### src/rtl/phase_word_loader.sv
// phase_word_loader: framed byte loader for the phase adder's frequency
// word and phase offset, committed atomically with one-cycle strobes.
//
// Ports:
//   i_clk, i_rst          clock, synchronous active-high reset
//   i_byte_valid, i_byte  byte stream in
//   o_byte_ready          low in reset and during the commit cycle
//   o_msb/o_isb/o_lsb     committed frequency word [23:16]/[15:8]/[7:0]
//   o_phaseadd            committed 12-bit phase offset
//   o_freq_update         one-cycle pulse when the frequency word changes
//   o_phaseadjusten       one-cycle pulse when the phase offset changes
//   o_err, o_err_code     abort pulse; code 01 cmd, 10 timeout, 11 phase
module phase_word_loader #(
  parameter int TIMEOUT_CYCLES = 1024
) (
  input  logic        i_clk,
  input  logic        i_rst,
  input  logic        i_byte_valid,
  input  logic [7:0]  i_byte,
  output logic        o_byte_ready,
  output logic [7:0]  o_msb,
  output logic [7:0]  o_isb,
  output logic [7:0]  o_lsb,
  output logic [11:0] o_phaseadd,
  output logic        o_freq_update,
  output logic        o_phaseadjusten,
  output logic        o_err,
  output logic [1:0]  o_err_code
);

  localparam int TW = $clog2(TIMEOUT_CYCLES);
  localparam logic [TW-1:0] TMAX = TW'(TIMEOUT_CYCLES - 1);

  typedef enum logic [1:0] {
    S_IDLE,
    S_FREQ,
    S_PHASE,
    S_COMMIT
  } state_t;

  state_t        state_q, state_d;
  logic [1:0]    bcnt_q, bcnt_d;
  logic [TW-1:0] tcnt_q, tcnt_d;
  logic          do_freq_q, do_freq_d;
  logic          do_ph_q, do_ph_d;
  logic [7:0]    sh_msb_q, sh_msb_d;
  logic [7:0]    sh_isb_q, sh_isb_d;
  logic [7:0]    sh_lsb_q, sh_lsb_d;
  logic [11:0]   sh_ph_q, sh_ph_d;
  logic [7:0]    msb_q, msb_d;
  logic [7:0]    isb_q, isb_d;
  logic [7:0]    lsb_q, lsb_d;
  logic [11:0]   ph_q, ph_d;
  logic          fu_q, fu_d;
  logic          pa_q, pa_d;
  logic          err_q, err_d;
  logic [1:0]    code_q, code_d;
  logic          xfer;

  assign o_byte_ready    = ~i_rst & (state_q != S_COMMIT);
  assign xfer            = i_byte_valid & o_byte_ready;
  assign o_msb           = msb_q;
  assign o_isb           = isb_q;
  assign o_lsb           = lsb_q;
  assign o_phaseadd      = ph_q;
  assign o_freq_update   = fu_q;
  assign o_phaseadjusten = pa_q;
  assign o_err           = err_q;
  assign o_err_code      = code_q;

  always_comb begin
    state_d   = state_q;
    bcnt_d    = bcnt_q;
    tcnt_d    = tcnt_q;
    do_freq_d = do_freq_q;
    do_ph_d   = do_ph_q;
    sh_msb_d  = sh_msb_q;
    sh_isb_d  = sh_isb_q;
    sh_lsb_d  = sh_lsb_q;
    sh_ph_d   = sh_ph_q;
    msb_d     = msb_q;
    isb_d     = isb_q;
    lsb_d     = lsb_q;
    ph_d      = ph_q;
    fu_d      = 1'b0;
    pa_d      = 1'b0;
    err_d     = 1'b0;
    code_d    = code_q;
    unique case (state_q)
      S_IDLE: begin
        tcnt_d = '0;
        bcnt_d = '0;
        if (xfer) begin
          unique case (i_byte)
            8'hA1: begin
              do_freq_d = 1'b1;
              do_ph_d   = 1'b0;
              state_d   = S_FREQ;
            end
            8'hA2: begin
              do_freq_d = 1'b0;
              do_ph_d   = 1'b1;
              state_d   = S_PHASE;
            end
            8'hA3: begin
              do_freq_d = 1'b1;
              do_ph_d   = 1'b1;
              state_d   = S_FREQ;
            end
            default: begin
              err_d  = 1'b1;
              code_d = 2'b01;
            end
          endcase
        end
      end
      S_FREQ: begin
        if (xfer) begin
          tcnt_d = '0;
          if (bcnt_q == 2'd0) sh_msb_d = i_byte;
          if (bcnt_q == 2'd1) sh_isb_d = i_byte;
          if (bcnt_q == 2'd2) begin
            sh_lsb_d = i_byte;
            bcnt_d   = '0;
            state_d  = do_ph_q ? S_PHASE : S_COMMIT;
          end else begin
            bcnt_d = bcnt_q + 2'd1;
          end
        end else if (tcnt_q == TMAX) begin
          tcnt_d  = '0;
          bcnt_d  = '0;
          state_d = S_IDLE;
          err_d   = 1'b1;
          code_d  = 2'b10;
        end else begin
          tcnt_d = tcnt_q + 1'b1;
        end
      end
      S_PHASE: begin
        if (xfer) begin
          tcnt_d = '0;
          if (bcnt_q == 2'd0) begin
            if (i_byte[7:4] != 4'h0) begin
              state_d = S_IDLE;
              err_d   = 1'b1;
              code_d  = 2'b11;
            end else begin
              sh_ph_d[11:8] = i_byte[3:0];
              bcnt_d        = 2'd1;
            end
          end else begin
            sh_ph_d[7:0] = i_byte;
            bcnt_d       = '0;
            state_d      = S_COMMIT;
          end
        end else if (tcnt_q == TMAX) begin
          tcnt_d  = '0;
          bcnt_d  = '0;
          state_d = S_IDLE;
          err_d   = 1'b1;
          code_d  = 2'b10;
        end else begin
          tcnt_d = tcnt_q + 1'b1;
        end
      end
      S_COMMIT: begin
        if (do_freq_q) begin
          msb_d = sh_msb_q;
          isb_d = sh_isb_q;
          lsb_d = sh_lsb_q;
          fu_d  = 1'b1;
        end
        if (do_ph_q) begin
          ph_d = sh_ph_q;
          pa_d = 1'b1;
        end
        state_d = S_IDLE;
      end
    endcase
  end

  always_ff @(posedge i_clk) begin
    if (i_rst) begin
      state_q   <= S_IDLE;
      bcnt_q    <= '0;
      tcnt_q    <= '0;
      do_freq_q <= 1'b0;
      do_ph_q   <= 1'b0;
      sh_msb_q  <= '0;
      sh_isb_q  <= '0;
      sh_lsb_q  <= '0;
      sh_ph_q   <= '0;
      msb_q     <= '0;
      isb_q     <= '0;
      lsb_q     <= '0;
      ph_q      <= '0;
      fu_q      <= 1'b0;
      pa_q      <= 1'b0;
      err_q     <= 1'b0;
      code_q    <= '0;
    end else begin
      state_q   <= state_d;
      bcnt_q    <= bcnt_d;
      tcnt_q    <= tcnt_d;
      do_freq_q <= do_freq_d;
      do_ph_q   <= do_ph_d;
      sh_msb_q  <= sh_msb_d;
      sh_isb_q  <= sh_isb_d;
      sh_lsb_q  <= sh_lsb_d;
      sh_ph_q   <= sh_ph_d;
      msb_q     <= msb_d;
      isb_q     <= isb_d;
      lsb_q     <= lsb_d;
      ph_q      <= ph_d;
      fu_q      <= fu_d;
      pa_q      <= pa_d;
      err_q     <= err_d;
      code_q    <= code_d;
    end
  end

endmodule

### config.mk
export PLATFORM = asap7
export DESIGN_NAME = phase_word_loader
export DESIGN_NICKNAME = d
export VERILOG_FILES = /design/src/rtl/phase_word_loader.sv
export SDC_FILE = /design/constraint.sdc
export NUM_CORES = 1
export LEC_CHECK = 0
export BUFFER_PORTS_ARGS = -buffer_cell BUFx2_ASAP7_75t_R
export CORE_MARGIN = 1
export CORE_UTILIZATION = 50
export CORNER = BC
export DETAILED_ROUTE_END_ITERATION = 10
export HOLD_SLACK_MARGIN = 6.0
export PLACE_DENSITY_LB_ADDON = 0.3
export SLEW_MARGIN = 5
export SYNTH_ARGS = -nofsm -noshare
export SYNTH_HDL_FRONTEND = slang
export SYNTH_SLANG_ARGS = --single-unit
export TNS_END_PERCENT = 1
### constraint.sdc
# times in ps, capacitances in fF
create_clock -name i_clk -period 220 [get_ports i_clk]
set_clock_uncertainty 15 [all_clocks]
set_input_delay 33 -clock i_clk [delete_from_list [all_inputs] [get_ports i_clk]]
set_output_delay 33 -clock i_clk [all_outputs]
set_load 1 [all_outputs]
==> impl_metrics.csv <==
group,metric,value,unit
global_route,grt_overflow_total,0,
job,drv_cap,0,
global_route,m3_usage,14.8,%
place,placed_cell_area,66.1,µm²
synth,synth_compound_area_share,20.2,%
finish,diodes,0,
run_status,status,"finished, final reports clean",
timing,min_period,217,ps
place,routabilityCongestion,0.531,
finish,finalNetCount,547,
timing,fin_crit_sh,98.6,%
route,vias,4259,
timing,fmax,4610,MHz
global_route,grt_pass1_wl,1.76,mm
synth,synth_fp_nets,479,
synth,synthXorXnorAreaFrac,0.530,%
floorplanning,core_area,118,µm²
floorplanning,dieHeight,13.0,µm
clock_tree,numCtsBuffers,9,
timing,setup_violations,0,
clock_tree,clk_latency,49,ps
floorplanning,chipWidth,13.0,µm
global_route,grtUsagem4,2.08,%
synth,synth.avg_cell_area,0.129,µm²
timing,slew_viol_final,0,
place,io_buffer_count,52,
floorplanning,pin_count,53,
route,drc,0,
timing,finalHoldViolCount,0,
global_route,busiest_layer,"M2",
setup_path,crit_path_end_kind,"register",
route,wl_per_cell,1.74,µm
timing,tightest_slew,108,ps
power_and_ir_drop,power_density,16100,nW/µm²
global_route,grt_pass1_vias,3945,
clock_tree,cts_tree,"done",
global_route,track_usage,7.99,%
synth,synthAdderAreaFrac,0,%
power_and_ir_drop,ir_worst_vdd,6.83,mV
place,dp_hpwl,728,µm
global_route,grt_util_m2,19.0,%
timing,rsz0062_at_grt,"no",
clock_tree,cts_max_level,3,
finish,design_area,69.8,µm²
floorplanning,die_area,169,µm²
synth,synth_cell_type_count,34,
route,wl,1.08,mm
setup_path,critPathMaxFanout,7,
power_and_ir_drop,leakage,47.5,nW
global_route,grt_start_max_net_pins,82,
setup_path,crit_path_start_kind,"register",
clock_tree,clkTransAtPathRegs,22,ps
floorplanning,initial_utilization,51.2,%
setup_path,worstPathRequired,254,ps
synth,synthSimpleGateAreaFrac,25.0,%
worst_hold_path,hold_path.class,"in -> reg",
clock_tree,clockBufferDepth,2,
floorplanning,row_count,40,
synth,synth_comb_area_leader,"simple AND/OR/NAND/NOR gates",
finish,drive_above_1_share,40.5,%
timing,fin_setup_tns,0,ps
route,drt.antenna.violating_nets,0,
synth,yosys_warnings,1,
clock_tree,cts.sinks,93,
route,drt_iter0_markers,143,
route,vias_per_cell,6.86,
synth,ys_ff_latch,93,
route,dr.pass1.iters,4,
setup_path,cp.arrival,251,ps
synth,synth_area,60.6,µm²
finish,layout_commonest_cell,"DFFHQNx1",
finish,synthToLayoutAreaGrowth,15.2,%
finish,mostFrequentLayoutCells,"91 x DFFHQNx1, 81 x NAND2x1, 75 x OA211x2",
timing,slew_headroom,66.2,%
clock_tree,root_buffer,"BUFx4",
synth,synthCells,468,
setup_path,crit_type,"reg -> reg",
synth,yosysSeqAreaShare,44.8,%
## sequential cells by signal (all words and copies together), names as in the netlist, 2 cells and up
| register | count |
|---|---|
| sh_isb_q | 8 |
| o_isb | 8 |
| bcnt_q | 2 |
| tcnt_q | 10 |
| o_err_code | 2 |
| sh_lsb_q | 8 |
| sh_ph_q | 12 |
| sh_msb_q | 8 |
| state_q | 2 |
| o_msb | 8 |
| o_lsb | 8 |
| o_phaseadd | 12 |
## worst max-delay path, cell delays in order (launching register included)
cell	delay [ps]
DFFHQNx1	46
OR5x1	44
OR3x2	36
OA211x2	32
AO21x2	25
AND2x4	18
## final timing paths
check / to / slack (ps) / start / depth (start not counted)
min: sh_isb_q[3] / 7 / i_byte[3] / 3
min reg2reg: o_err_code[1] / 31 / o_err_code[1] / 2
max reg2reg: tcnt_q[0] / 3 / tcnt_q[6] / 5
max: tcnt_q[0] / 3 / tcnt_q[6] / 5
## routing by layer
layer	routed length (µm)	part of all wire [%]
M5	43	4.0
M6	0	0
M7	0	0
M2	451	42
M3	492	46
M4	92	8.5
## metrics by stage
stage / hold slack, ps / total power [mW] / util [%] / std cells / setup WS [ps]
floorplan: 29.0 / 0.683 / - / 468 / 3.02
global placement: 30.3 / 0.696 / 55.8 / 587 / 6.12
detailed placement: 31.0 / 0.697 / 55.8 / 587 / 6.05
CTS: 6.08 / 1.13 / 58.5 / 615 / 0.0864
global route: 6.09 / 1.15 / 58.9 / 621 / 0.423
finish: 7.07 / 1.12 / 58.9 / 621 / 2.97
## cell usage after synthesis, drive strengths merged
| cell type | number | area [µm²] |
|---|---|---|
| AND2 | 11 | 1.14 |
| AND3 | 8 | 0.729 |
| AND4 | 6 | 0.612 |
| AO21 | 4 | 0.365 |
| AO221 | 5 | 0.729 |
| AO222 | 1 | 0.175 |
| AOI21 | 3 | 0.350 |
| AOI211 | 1 | 0.175 |
| BUF | 35 | 2.70 |
| DFFHQN | 93 | 27.1 |
| INV | 70 | 3.08 |
| NAND2 | 81 | 7.09 |
| NAND3 | 1 | 0.160 |
| NOR2 | 18 | 1.57 |
| NOR3 | 2 | 0.321 |
| OA21 | 8 | 0.816 |
| OA211 | 75 | 8.75 |
| OA22 | 1 | 0.146 |
| OAI21 | 5 | 0.583 |
| OAI22 | 1 | 0.146 |
| OR2 | 6 | 0.525 |
| OR3 | 19 | 1.68 |
| OR4 | 7 | 0.714 |
| OR5 | 5 | 0.583 |
| XNOR2 | 1 | 0.160 |
| XOR2 | 1 | 0.160 |
## cell families after synthesis
logic type,Yosys count
buffers and inverters,105
AND/OR/NAND/NOR,164
XOR/XNOR,2
AO/OA/AOI/OAI,104
flip-flops,93
## final cells by class
type | instances | area (µm²)
Timing Repair Buffer | 92 | 7.25
Clock inverter | 4 | 0.642
Tap cell | 80 | 2.33
Inverter | 70 | 3.08
Sequential cell | 93 | 27.1
Multi-Input combinational cell | 270 | 27.7
Clock buffer | 12 | 1.66
Fill cell | 615 | 48.6
## repair_timing
action                     4_1_cts  5_1_grt
setup endpoints to repair        1        1
hold buffers                    12        3
setup buffers                    0        3
hold endpoints to repair        43        3
gates resized for setup          1        1
## report_power, final
part,internal [mW],leakage (nW),switching (mW),total (mW)
logic,0.0156,30.3,0.0268,0.0424
clock network,0.211,1.76,0.237,0.449
registers,0.633,15.4,0.000383,0.633
(Power assumes the default switching activity.)
